--- src/rtl/mux_pipe_arb_if.sv ---
// mux_pipe_arb_if: producer/consumer bundle for the mux_pipe_arb selector.
// Ports: in_data/in_valid/in_ready (producers), sig (select), out/out_valid/out_ready/out_src (consumer).
interface mux_pipe_arb_if #(
    parameter int WIDTH = 64,
    parameter int N_IN  = 4,
    parameter int SEL_W = (N_IN > 1) ? $clog2(N_IN) : 1
);
    logic [N_IN*WIDTH-1:0] in_data;
    logic [N_IN-1:0]       in_valid;
    logic [N_IN-1:0]       in_ready;
    logic [SEL_W-1:0]      sig;
    logic [WIDTH-1:0]      out;
    logic                  out_valid;
    logic                  out_ready;
    logic [SEL_W-1:0]      out_src;

    modport master (
        output in_data,
        output in_valid,
        output sig,
        output out_ready,
        input  in_ready,
        input  out,
        input  out_valid,
        input  out_src
    );

    modport slave (
        input  in_data,
        input  in_valid,
        input  sig,
        input  out_ready,
        output in_ready,
        output out,
        output out_valid,
        output out_src
    );
endinterface

--- src/rtl/mux_pipe_arb.sv ---
// mux_pipe_arb: registered N:1 selector with valid/ready per input, explicit or round-robin pick.
// Ports: clk, rst (sync, active-high), bus (slave side of mux_pipe_arb_if).
module mux_pipe_arb #(
    parameter int WIDTH = 64,
    parameter int N_IN  = 4,
    parameter int MODE  = 0,
    parameter int SEL_W = (N_IN > 1) ? $clog2(N_IN) : 1
) (
    input  logic          clk,
    input  logic          rst,
    mux_pipe_arb_if.slave bus
);

    if (N_IN < 2 || N_IN > 16) begin : g_bad_n
        $error("mux_pipe_arb: N_IN out of range");
    end

    logic [WIDTH-1:0] r_out;
    logic             r_out_valid;
    logic [SEL_W-1:0] r_out_src;
    logic [SEL_W-1:0] r_ptr;

    logic             w_ld;
    logic             w_hit;
    logic             w_hit_lo;
    logic             w_hit_hi;
    logic [SEL_W-1:0] w_idx_lo;
    logic [SEL_W-1:0] w_idx_hi;
    logic [SEL_W-1:0] w_gidx;
    logic [N_IN-1:0]  w_grant;
    logic [N_IN-1:0]  w_rdy;
    logic             w_xfer;
    logic [WIDTH-1:0] w_data;
    logic [SEL_W-1:0] w_ptr_nxt;

    // Output stage can take an item when empty or draining this cycle.
    assign w_ld = !r_out_valid || bus.out_ready;

    // Round-robin search split in two: the lowest valid index at or above
    // ptr wins; failing that, the lowest valid index below ptr (wrap).
    // Descending loops leave the lowest matching index in the result.
    always_comb begin
        w_hit_lo = 1'b0;
        w_hit_hi = 1'b0;
        w_idx_lo = '0;
        w_idx_hi = '0;
        for (int i = N_IN - 1; i >= 0; i--) begin
            if (bus.in_valid[i]) begin
                if (SEL_W'(i) < r_ptr) begin
                    w_hit_lo = 1'b1;
                    w_idx_lo = SEL_W'(i);
                end else begin
                    w_hit_hi = 1'b1;
                    w_idx_hi = SEL_W'(i);
                end
            end
        end
    end

    always_comb begin
        w_hit  = 1'b0;
        w_gidx = '0;
        if (MODE == 0) begin
            // Out-of-range select grants nobody.
            w_hit  = {1'b0, bus.sig} < (SEL_W + 1)'(N_IN);
            w_gidx = bus.sig;
        end else if (w_hit_hi) begin
            w_hit  = 1'b1;
            w_gidx = w_idx_hi;
        end else if (w_hit_lo) begin
            w_hit  = 1'b1;
            w_gidx = w_idx_lo;
        end
    end

    always_comb begin
        w_grant = '0;
        for (int i = 0; i < N_IN; i++) begin
            w_grant[i] = w_hit && (w_gidx == SEL_W'(i));
        end
    end

    always_comb begin
        w_data = '0;
        for (int i = 0; i < N_IN; i++) begin
            if (w_grant[i]) begin
                w_data = bus.in_data[i*WIDTH +: WIDTH];
            end
        end
    end

    // Reset masks ready so producers never see a handshake that is discarded.
    assign w_rdy     = w_grant & {N_IN{w_ld && !rst}};
    assign w_xfer    = |(bus.in_valid & w_rdy);
    assign w_ptr_nxt = (w_gidx == SEL_W'(N_IN - 1)) ? '0 : w_gidx + 1'b1;

    always_ff @(posedge clk) begin
        if (rst) begin
            r_out       <= '0;
            r_out_valid <= 1'b0;
            r_out_src   <= '0;
            r_ptr       <= '0;
        end else begin
            if (w_xfer) begin
                r_out       <= w_data;
                r_out_src   <= w_gidx;
                r_out_valid <= 1'b1;
                if (MODE != 0) begin
                    r_ptr <= w_ptr_nxt;
                end
            end else if (bus.out_ready) begin
                r_out_valid <= 1'b0;
            end
        end
    end

    assign bus.in_ready  = w_rdy;
    assign bus.out       = r_out;
    assign bus.out_valid = r_out_valid;
    assign bus.out_src   = r_out_src;

endmodule

--- src/flat_wrapper.sv ---
// flat-port wrapper written by rule: the top's interface ports become plain ports
module mux_pipe_arb_flat 
#(
    parameter int WIDTH = 64,
    parameter int N_IN  = 4,
    parameter int MODE  = 0,
    parameter int SEL_W = (N_IN > 1) ? $clog2(N_IN) : 1
)
  (clk, rst, bus_in_data, bus_in_valid, bus_sig, bus_out_ready, bus_in_ready, bus_out, bus_out_valid, bus_out_src);
  mux_pipe_arb_if #(.WIDTH(WIDTH), .N_IN(N_IN), .SEL_W(SEL_W)) bus_i ();
  input  logic clk;
  input  logic rst;
  input wire logic [$bits(bus_i.in_data)-1:0] bus_in_data;
  input wire logic [$bits(bus_i.in_valid)-1:0] bus_in_valid;
  input wire logic [$bits(bus_i.sig)-1:0] bus_sig;
  input wire logic [$bits(bus_i.out_ready)-1:0] bus_out_ready;
  output wire logic [$bits(bus_i.in_ready)-1:0] bus_in_ready;
  output wire logic [$bits(bus_i.out)-1:0] bus_out;
  output wire logic [$bits(bus_i.out_valid)-1:0] bus_out_valid;
  output wire logic [$bits(bus_i.out_src)-1:0] bus_out_src;
  assign bus_i.in_data = bus_in_data;
  assign bus_i.in_valid = bus_in_valid;
  assign bus_i.sig = bus_sig;
  assign bus_i.out_ready = bus_out_ready;
  assign bus_in_ready = bus_i.in_ready;
  assign bus_out = bus_i.out;
  assign bus_out_valid = bus_i.out_valid;
  assign bus_out_src = bus_i.out_src;
  mux_pipe_arb #(.WIDTH(WIDTH), .N_IN(N_IN), .MODE(MODE), .SEL_W(SEL_W)) u_core (.clk(clk), .rst(rst), .bus(bus_i));
endmodule
--- config.mk ---
export PLATFORM = asap7
export DESIGN_NAME = mux_pipe_arb_flat
export DESIGN_NICKNAME = d
export VERILOG_FILES = /design/src/rtl/mux_pipe_arb_if.sv /design/src/rtl/mux_pipe_arb.sv /design/src/flat_wrapper.sv
export SDC_FILE = /design/constraint.sdc
export NUM_CORES = 1
export LEC_CHECK = 0
export ABC_CLOCK_PERIOD_IN_PS = 350
export BUFFER_PORTS_ARGS = -buffer_cell BUFx3_ASAP7_75t_R
export CAP_MARGIN = 0
export CORE_ASPECT_RATIO = 0.8
export CORE_MARGIN = 2
export CORE_UTILIZATION = 45
export CORNER = TC
export CTS_CLUSTER_DIAMETER = 20
export DETAILED_ROUTE_END_ITERATION = 8
export MAX_ROUTING_LAYER = M5
export PLACE_DENSITY = 0.9
export SETUP_SLACK_MARGIN = 10.0
export SYNTH_ARGS = -nofsm -noshare
export SYNTH_HDL_FRONTEND = slang
export SYNTH_SLANG_ARGS = --single-unit
--- constraint.sdc ---
# times in ps, capacitances in fF
create_clock -name clk -period 350 [get_ports clk]
set_clock_uncertainty 5 [all_clocks]
set_input_delay 52.5 -clock clk [delete_from_list [all_inputs] [get_ports clk]]
set_output_delay 52.5 -clock clk [all_outputs]
set_load 1 [all_outputs]
==> results of run 1 <==
## final cells by class
class | count | area, µm²
fillers | 930 | 62.9
multi-input cells | 465 | 47.4
repair buffers | 350 | 30.9
flip-flops and latches | 67 | 19.5
inverters | 134 | 5.90
well taps | 86 | 2.51
clock buffers | 12 | 1.63
clock inverters | 4 | 0.350
## worst max path at each step
stage,start,endpoint
CTS,u_core.bus.out_valid$_SDFFE_PP0P_,u_core.bus.out[23]$_SDFFE_PP0P_
floorplan,bus_sig[0],u_core.bus.out[0]$_SDFFE_PP0P_
global route,u_core.bus.out_valid$_SDFFE_PP0P_,u_core.bus.out[11]$_SDFFE_PP0P_
finish,u_core.bus.out_valid$_SDFFE_PP0P_,u_core.bus.out[16]$_SDFFE_PP0P_
detailed placement,bus_sig[1],u_core.bus.out[11]$_SDFFE_PP0P_
global placement,bus_sig[1],u_core.bus.out_src[0]$_SDFFE_PP0P_
## flip-flops by register name, summed over array words and instances (netlist names)
name                  cells
u_core.bus.out           64
u_core.bus.out_src        2
u_core.bus.out_valid      1
## tightest hold or removal path: cells and delay by family
kind | cells | cell delay (ps)
AO/OA/AOI/OAI | 1 | 11
buffers and inverters | 1 | 12
AND/OR/NAND/NOR | 1 | 22
## per-stage QoR
step,hold WS (ps),util [%],instance area (µm²),setup slack [ps]
global route,11.4,63.3,108,43.0
floorplan,50.5,-,78.9,73.0
global placement,53.2,62.1,106,36.7
detailed placement,53.9,62.1,106,33.6
CTS,12.1,63.3,108,54.4
finish,14.9,63.3,108,51.9
## power breakdown
group          leakage, µW  internal, µW  total (µW)  switching, µW
registers           0.0151           266         281           14.5
clock network      0.00258          95.0         181           86.4
logic               0.0830           169         298            129
## Yosys cell counts
cell      instances
AOI21x1           1
AND3x1            4
BUFx3             2
BUFx2            57
OA211x2          65
OAI21x1         128
BUFx12f           1
OR2x2            65
DFFHQNx1         67
AO32x2            1
OR3x1             1
NOR2x1            2
AND2x2            4
AOI221x1          1
INVx2             1
INVx1           133
OR4x1            64
NAND2x1          64
AO21x1           65
BUFx6f           10
## layer usage
| layer | global-route usage, % | part of all wire [%] |
|---|---|---|
| M2 | 19.0 | 31 |
| M3 | 17.0 | 40 |
| M4 | 6.61 | 16 |
| M5 | 6.75 | 13 |
| M6 | - | 0 |
| M7 | - | 0 |
## cells by family after synthesis
family                 after synthesis  synth area share [%]
AO/OA/AOI/OAI                      261                  36.3
AND/OR/NAND/NOR                    204                  23.8
buffers and inverters              204                  15.1
flip-flops                          67                  24.8
## cell usage in the layout (no fill, tap or decap)
master	n
OAI21x1	128
INVx1	132
BUFx6f	3
OA211x2	65
NAND2x1	64
INVx2	1
BUFx4	9
BUFx3	345
AO21x1	65
OR3x1	1
BUFx10	2
AND2x2	4
BUFx24	1
AOI221x1	1
OR4x1	64
AOI21x1	1
AO32x2	1
OR2x2	65
BUFx2	1
AND3x1	4
NOR2x1	2
BUFx4f	1
INVx3	3
INVx5	2
DFFHQNx1	67
==> metrics.md, run 1 <==
| Metric | Value |
|---|---|
| Post-cts resize count | `0` |
| Chip Width | `18.8 µm` |
| Critical Path Stages | `6` |
| Die area | `298 µm²` |
| Dpl cells | `1,102` |
| Clk Latency, worst-skew pair | `62 ps` |
| Buffers on Ports | `335` |
| Crit path DAT | `341 ps` |
| Final Cycle Share | `85.2%` |
| Hold path depth | `3` |
| CTS buffer count | `9` |
| Synthesized cell area | `~79 µm²` |
| Tot Pwr | `around 760 µW` |
| Root buffer cell | `BUFx4` |
| Setup_tns | `0 ps` |
| Vias in the first global route | `a little over 7,000` |
| Slowest CP cell | `DFFHQNx1` |
| TritonCTS clock tree | `done` |
| Max Cap Viol | `0` |
| Hold Path End | `u_core.bus.out_valid$_SDFFE_PP0P_` |
| M4 Wirelength | `415 µm` |
| CP endpoint kind | `flop` |
| Wl on M2 | `781 µm` |
| H-tree levels | `3` |
| Initial core utilization | `46.1%` |
| Mean Syn Cell Area | `0.107 µm²` |
| Tmin final | `about 300 ps` |
| Clock buffer depth | `2` |
| Buf/Inv on CP | `1` |
| Worst path max stage delay | `55 ps` |
| NumNets Final | `1,292` |
| Top cells by area, synth | `DFFHQNx1, OAI21x1, OA211x2` |
| CTS Hold Bufs | `0` |
| Initial DRC Count | `143` |
| Chip height | `15.8 µm` |
| First-pass GRT wire length | `3730 µm` |
| Antenna-violating nets left | `0` |
| Worst-path clk slew | `around 24 ps` |
| Post-Syn Nets | `approximately 1,000` |
| Post-synth top area share | `roughly a quarter` |
| RR Startpoint | `u_core.bus.out_valid$_SDFFE_PP0P_` |
| CP Class | `flop to flop` |
| Synthesized instance count | `736` |
| Relative slew slack | `-4.17%` |
| Layout area overhead | `37.3%` |
| Synth area leader | `DFFHQNx1` |
| Flop and latch count out of synthesis | `67` |
| RR Endpoint | `u_core.bus.out[16]$_SDFFE_PP0P_` |
| Max Slew Vio Count | `33` |
| Drt via density | `6.75` |
| Final hold vios | `0` |
| Failing checks | `max-slew violations` |
| Min-delay worst type | `input port to flop` |
| Core Rows | `43` |
| Post-route DRC | `0` |
| CP startpoint kind | `flop` |
| R2R cell count | `6` |
| Largest delay contributor family on the critical path | `simple AND/OR/NAND/NOR gates` |
| Fmax | `about 3400 MHz` |
| GRT Overall Usage | `12.9%` |
| WL final | `around 2500 µm` |
| Setup-failing EPs final | `0` |
| M3 WL | `1020 µm` |
| R2R Setup Slk | `between 50 and 60 ps` |
| Routability cong. | `0.644` |
| Detailed Routing Iterations Pass 1 | `4` |
| Post-synthesis sequential area ratio | `24.8%` |
| Overflow after GRT | `0` |
| Largest net degree at the start of global routing | `about 140` |
| Hold wc startpoint | `bus_out_ready` |
| Leak | `0.101 µW` |
| Worst-margin pin slew | `333 ps` |
| Vias | `7,550` |
| Crit Path Max Fanout | `35` |
| Ys Warns | `1` |
| Post-detail-place hpwl | `between 2000 and 2500 µm` |
| Post-synth cell types | `20` |
| Antenna cells | `0` |
| Share of layout cells above drive strength 1 | `approximately half` |
| Power per Cell Area | `7020 nW/µm²` |
| Core area | `around 170 µm²` |
| Critical-path cell list | `OR2x2, AND3x1, AO32x2, BUFx3, OR4x1, OAI21x1` |
| Run status | `finished with violations` |
| Sink Count | `67` |
| I/O pin count | `between 300 and 400` |
| WP data required | `393 ps` |
| Final Non-Filler Cells | `1,118` |
| Wire length per cell | `approximately 2.3 µm` |
| Peak VDD IR | `3.25 mV` |
| RSZ-0062 raised after global routing | `no` |
| Post-CTS Setup Bufs | `0` |
Note: power is estimated with default switching activity, not from simulation.
==> inputs of run 2 (changes only) <==
--- a/config.mk
+++ b/config.mk
@@ -17,3 +17,3 @@
 export MAX_ROUTING_LAYER = M5
-export PLACE_DENSITY = 0.9
+export PLACE_DENSITY = 0.8
 export SETUP_SLACK_MARGIN = 10.0
--- a/constraint.sdc
+++ b/constraint.sdc
@@ -5,2 +5,2 @@
 set_output_delay 52.5 -clock clk [all_outputs]
-set_load 1 [all_outputs]
+set_load 5 [all_outputs]
==> run 2 against run 1 <==
The run now ends clean. Critical path type unchanged. Power increased by 2.2%. Combinational power increased by 15%. Critical path depth unchanged. Global-route usage about the same. Sequential power about the same. Final area increased by 0.16%. Clock-buffer cell count increased by 3. Register-to-register slack got worse by 17 ps. Maximum frequency decreased by 5.4%. Routed wire length increased by 0.63%. Core utilization increased by 0.10 points. Largest power group unchanged.
==> metrics.md, run 2 (synthesized netlist as in run 1, its figures left out) <==
| Metric | Value |
|---|---|
| Run status | `completed` |
| Number of flip-flops in the largest register | `64 (unchanged)` |
| Placement Cell Area | `106 µm² (+0.11%)` |
| Post-route DRC | `0 (unchanged)` |
| CP startpoint kind | `flop` |
| Final hold vios | `0 (unchanged)` |
| Clock buffer depth | `2 (unchanged)` |
| Vias in the first global route | `7,097 (-0.53%)` |
| Chip Width | `18.8 µm (unchanged)` |
| M4 Wirelength | `463 µm (+12%)` |
| Largest net degree at the start of global routing | `157 (+11%)` |
| Peak VDD IR | `3.14 mV (-3.6%)` |
| Fmax | `3170 MHz (-5.4%)` |
| Worst-margin pin slew | `212 ps (-122 ps)` |
| Final Cycle Share | `90.0% (+4.8 points)` |
| R2R Setup Slk | `35 ps (-17 ps)` |
| Min-delay worst type | `input port to flop` |
| Detailed Routing Iterations Pass 1 | `3 (-1)` |
| Crit path DAT | `354 ps (+13 ps)` |
| H-tree levels | `3 (unchanged)` |
| Initial DRC Count | `176 (+23%)` |
| Die area | `298 µm² (unchanged)` |
| Post-CTS Setup Bufs | `0 (unchanged)` |
| Post-detail-place hpwl | `2060 µm (-1.4%)` |
| Most common cell after layout, fill and taps aside | `BUFx3` |
| Leak | `0.101 µW (+0.24%)` |
| Antenna-violating nets left | `0 (unchanged)` |
| Core area | `171 µm² (unchanged)` |
| Buffers on Ports | `335 (unchanged)` |
| First-pass GRT wire length | `3720 µm (-0.19%)` |
| Design area | `108 µm² (+0.16%)` |
| CTS Hold Bufs | `0 (unchanged)` |
| Chip height | `15.8 µm (unchanged)` |
| Root buffer cell | `BUFx4` |
| WL final | `2550 µm (+0.63%)` |
| CP Class | `flop to flop` |
| I/O pin count | `336 (unchanged)` |
| Share of layout cells above drive strength 1 | `48.8% (+0.050 points)` |
| M3 WL | `973 µm (-4.1%)` |
| Worst-path clk slew | `21 ps (-3 ps)` |
| Vias | `7,515 (-0.46%)` |
| TritonCTS clock tree | `done` |
| Core Rows | `43 (unchanged)` |
| Relative slew slack | `33.8% (+38 points)` |
| Slowest CP cell | `DFFHQNx1` |
| CP endpoint kind | `flop` |
| Post-cts resize count | `0 (unchanged)` |
| Power per Cell Area | `7160 nW/µm² (+2.1%)` |
| Setup_tns | `0 ps (unchanged)` |
| Worst path max stage delay | `55 ps (about the same)` |
| Wire length per cell | `2.28 µm (+0.54%)` |
| WP data required | `389 ps (-4 ps)` |
| Hold slack | `16.6 ps (+1.69 ps)` |
| RSZ-0062 raised after global routing | `no` |
| Initial core utilization | `46.1% (unchanged)` |
| Crit Path Max Fanout | `61 (+74%)` |
| Tmin final | `315 ps (+16.9 ps)` |
| Dpl ws | `36.2 ps (+2.59 ps)` |
| NumNets Final | `1,293 (+0.077%)` |
| Setup WS post-layout | `35.0 ps (-16.9 ps)` |
| Layout area overhead | `37.5%` |
| Critical-path cell list | `OR2x2, AND3x1, AO32x2, NOR2x1, BUFx10, OAI21x1` |
| Antenna cells | `0 (unchanged)` |
| Post-layout util | `63.4% (+0.10 points)` |
| Drt via density | `6.72 (-0.55%)` |
| Overflow after GRT | `0 (unchanged)` |
| Max Slew Vio Count | `0 (-100%)` |
| CTS buffer count | `9 (unchanged)` |
| Setup-failing EPs final | `0 (unchanged)` |
| Commonest non-fill, non-tap cells in the layout | `BUFx3, INVx1, OAI21x1, DFFHQNx1` |
| Clk Latency, worst-skew pair | `61 ps (about the same)` |
| GRT Overall Usage | `12.9% (+0.014 points)` |
| Wl on M2 | `821 µm (+5.1%)` |
| Max Cap Viol | `0 (unchanged)` |
| Sink Count | `67 (unchanged)` |
| Routability cong. | `0.634 (-1.5%)` |
-- run 2: area by class of cell --
cell class,instances,area [µm²]
clock buffer,15,1.53
sequential,67,19.5
fill,974,62.7
multi-input combinational,465,47.4
clock inverter,1,0.0729
tap,86,2.51
inverter,134,5.90
timing repair buffer,351,31.5
-- run 2: per-layer routing --
layer	vias to the layer above	track usage, %	share of wire [%]
M2	3719	19.6	32
M6	0	-	0
M7	-	-	0
M4	189	7.58	18
M3	553	16.5	38
M5	0	5.72	11
M1	3054	-	-
-- run 2: path summary, 6_finish.rpt --
check                                     startpoint                                  to  depth (start not counted)
hold reg to reg   u_core.bus.out_src[1]$_SDFFE_PP0P_  u_core.bus.out_src[1]$_SDFFE_PP0P_                          1
setup reg to reg   u_core.bus.out_valid$_SDFFE_PP0P_      u_core.bus.out[8]$_SDFFE_PP0P_                          6
hold / removal                         bus_out_ready   u_core.bus.out_valid$_SDFFE_PP0P_                          3
setup / recovery   u_core.bus.out_valid$_SDFFE_PP0P_      u_core.bus.out[8]$_SDFFE_PP0P_                          6
-- run 2: worst max-delay path: cells and delay by family, from the launching register on --
kind / cells / cell delay (ps)
flip-flops: 1 / 55
AND/OR/NAND/NOR: 3 / 86
AO/OA/AOI/OAI: 2 / 74
buffers and inverters: 1 / 44
-- run 2: per-stage QoR --
stage	std cells	power (µW)
after floorplan	736	508
after global placement	1102	632
after detailed placement	1102	634
after CTS	1118	780
after global routing	1119	802
final	1119	777
-- run 2: report_power, final --
group          total (µW)  internal [µW]  switching (µW)
sequential            281            267            14.4
combinational         344            172             172
clock                 152           75.4            76.7
total                 777            514             263
==> inputs of run 3 (changes only) <==
Settings changed: CORE_ASPECT_RATIO 0.8 to 0.5.
==> run 3 against run 2 <==
Worst hold slack got worse by 0.37 ps. Final area decreased by 0.47%. First-iteration DRC count decreased by 19%. Sequential power about the same. Register-to-register slack improved by 17 ps. Largest power group unchanged. Highest routed layer unchanged.
==> metrics.md, run 3 (synthesized netlist as in run 1, its figures left out) <==
| Metric | Value |
|---|---|
| Chip height | `13.4 µm (-16%)` |
| Leak | `0.101 µW (about the same)` |
| Power per Cell Area | `7430 nW/µm² (+3.8%)` |
| Hold Path End | `u_core.bus.out_valid$_SDFFE_PP0P_` |
| Drt via density | `6.93 (+3.1%)` |
| Final hold vios | `0 (unchanged)` |
| Commonest non-fill, non-tap cells in the layout | `BUFx3, INVx1, OAI21x1, DFFHQNx1` |
| Clock buffer depth | `2 (unchanged)` |
| I/O pin count | `336 (unchanged)` |
| Setup_tns | `0 ps (unchanged)` |
| First-pass GRT wire length | `3870 µm (+3.9%)` |
| Initial core utilization | `46.1% (about the same)` |
| Layout area overhead | `36.9%` |
| Hold path depth | `3 (unchanged)` |
| Worst-path clk slew | `23 ps (+2 ps)` |
| Clk Latency, worst-skew pair | `62 ps (about the same)` |
| Worst path max stage delay | `60 ps (+4 ps)` |
| WL final | `2570 µm (+1.1%)` |
| Final Cycle Share | `85.1% (-4.9 points)` |
| Most common cell after layout, fill and taps aside | `BUFx3` |
| Routability cong. | `0.615 (-3.0%)` |
| Initial DRC Count | `142 (-19%)` |
| Wire length per cell | `2.34 µm (+2.6%)` |
| Crit Path Max Fanout | `31 (-49%)` |
| CP endpoint kind | `flop` |
| FF+latch area | `19.5 µm² (unchanged)` |
| Relative slew slack | `46.4% (+13 points)` |
| Core Rows | `34 (-21%)` |
| Busiest grt layer | `M3` |
| H-tree levels | `3 (unchanged)` |
| Post-route DRC | `0 (unchanged)` |
| Sink Count | `67 (unchanged)` |
| M3 usage | `19.4% (+3.0 points)` |
| Core area | `171 µm² (about the same)` |
| RR Startpoint | `u_core.bus.out_valid$_SDFFE_PP0P_` |
| Share of layout cells above drive strength 1 | `48.7% (about the same)` |
| Vias | `7,633 (+1.6%)` |
| Dpl ws | `42.4 ps (+6.23 ps)` |
| Post-detail-place hpwl | `2150 µm (+4.0%)` |
| R2R Setup Slk | `52 ps (+17 ps)` |
| Worst-margin pin slew | `171 ps (-40.2 ps)` |
| Buffers on Ports | `335 (unchanged)` |
| Detailed Routing Iterations Pass 1 | `4 (+1)` |
| Largest delay contributor family on the critical path | `simple AND/OR/NAND/NOR gates` |
| CP startpoint kind | `flop` |
| Min-delay worst type | `input port to flop` |
| Multi-input gate area | `47.4 µm² (unchanged)` |
| Tmin final | `298 ps (-17.0 ps)` |
| Antenna-violating nets left | `0 (unchanged)` |
| RR Endpoint | `u_core.bus.out[11]$_SDFFE_PP0P_` |
| Die area | `304 µm² (+1.9%)` |
| Largest net degree at the start of global routing | `94 (-40%)` |
| Chip Width | `22.7 µm (+21%)` |
| R2R cell count | `6 (unchanged)` |
| Hold slack | `16.2 ps (-0.371 ps)` |
| Number of flip-flops in the largest register | `64 (unchanged)` |
| TritonCTS clock tree | `done` |
| Fillers | `957 (-1.7%)` |
| RSZ-0062 raised after global routing | `no` |
| Hold wc startpoint | `bus_out_ready` |
| Root buffer cell | `BUFx4` |
| Max Cap Viol | `0 (unchanged)` |
| Post-layout util | `63.1% (-0.25 points)` |
| CTS buffer count | `9 (unchanged)` |
| Slowest CP cell | `BUFx3` |
| Crit-path most repeated cell | `AND3x1` |
| Run status | `completed` |
| Setup WS post-layout | `52.0 ps (+17.0 ps)` |
| Setup-failing EPs final | `0 (unchanged)` |
| Post-cts resize count | `0 (unchanged)` |
| Buf/Inv on CP | `1 (unchanged)` |
| CTS Hold Bufs | `0 (unchanged)` |
| Overflow after GRT | `0 (unchanged)` |
| Post-CTS Setup Bufs | `0 (unchanged)` |
| Max Slew Vio Count | `0 (unchanged)` |
| M4 track demand over resource | `3.67% (-3.9 points)` |
| Fmax | `3360 MHz (+5.7%)` |
| Crit path DAT | `340 ps (-14 ps)` |
| Critical-path cell list | `OR2x2, AND3x1, AND3x1, NOR2x1, BUFx3, OAI21x1` |
| Antenna cells | `0 (unchanged)` |
| Vias in the first global route | `7,582 (+6.8%)` |
| NumNets Final | `1,294 (+0.077%)` |
| WP data required | `392 ps (+3 ps)` |
| Peak VDD IR | `3.56 mV (+13%)` |
| CP Class | `flop to flop` |
| GRT Overall Usage | `13.1% (+0.19 points)` |
| M2 Usage GRT | `18.0% (-1.7 points)` |
-- run 3: changes by cell type in the layout (fill, tap and decap cells not counted), sizes merged --
| cell | delta |
|---|---|
| INV | +1 |
-- run 3: worst max-delay path by stage --
stage,from,slack [ps],to,cells past startpoint
final,u_core.bus.out_valid$_SDFFE_PP0P_,52,u_core.bus.out[11]$_SDFFE_PP0P_,6
after global routing,u_core.bus.out_valid$_SDFFE_PP0P_,41,u_core.bus.out[4]$_SDFFE_PP0P_,6
after CTS,u_core.bus.out_valid$_SDFFE_PP0P_,56,bus_in_ready[3],4
after detailed placement,bus_sig[1],42,u_core.bus.out[1]$_SDFFE_PP0P_,7
after global placement,bus_sig[1],42,u_core.bus.out[0]$_SDFFE_PP0P_,7
after floorplan,bus_sig[0],73,u_core.bus.out[0]$_SDFFE_PP0P_,8
-- run 3: through the flow --
stage | power, µW | cell area, µm² | instances
2_1_floorplan | 508 | 78.9 | 736
3_3_place_gp | 631 | 106 | 1086
3_5_place_dp | 634 | 106 | 1086
4_1_cts | 808 | 108 | 1102
5_1_grt | 829 | 108 | 1102
6_report | 803 | 108 | 1102
-- run 3: where the power goes --
part / total [µW] / leakage, µW / switching [µW] / internal, µW
Combinational: 341 / 0.0833 / 171 / 170
Clock: 180 / 0.00249 / 82.8 / 97.5
Sequential: 281 / 0.0151 / 14.7 / 266
-- run 3: per-layer routing --
layer | vias up | wire, µm
M7 | - | 0
M6 | 0 | 0
M5 | 0 | 404
M4 | 289 | 237
M3 | 545 | 1150
M2 | 3743 | 784
M1 | 3056 | -
-- run 3: area by class of cell --
type / count / share of cell area (%)
multi-input cells: 465 / 43.9
repair buffers: 352 / 28.9
flip-flops and latches: 67 / 18.1
inverters: 134 / 5.46
well taps: 68 / 1.84
clock buffers: 14 / 1.69
clock inverters: 2 / 0.135
-- run 3: tightest hold or removal path: cells and delay by family --
kind | cells | cell delay [ps]
AO/OA/AOI/OAI | 1 | 11
AND/OR/NAND/NOR | 1 | 22
buffers and inverters | 1 | 12
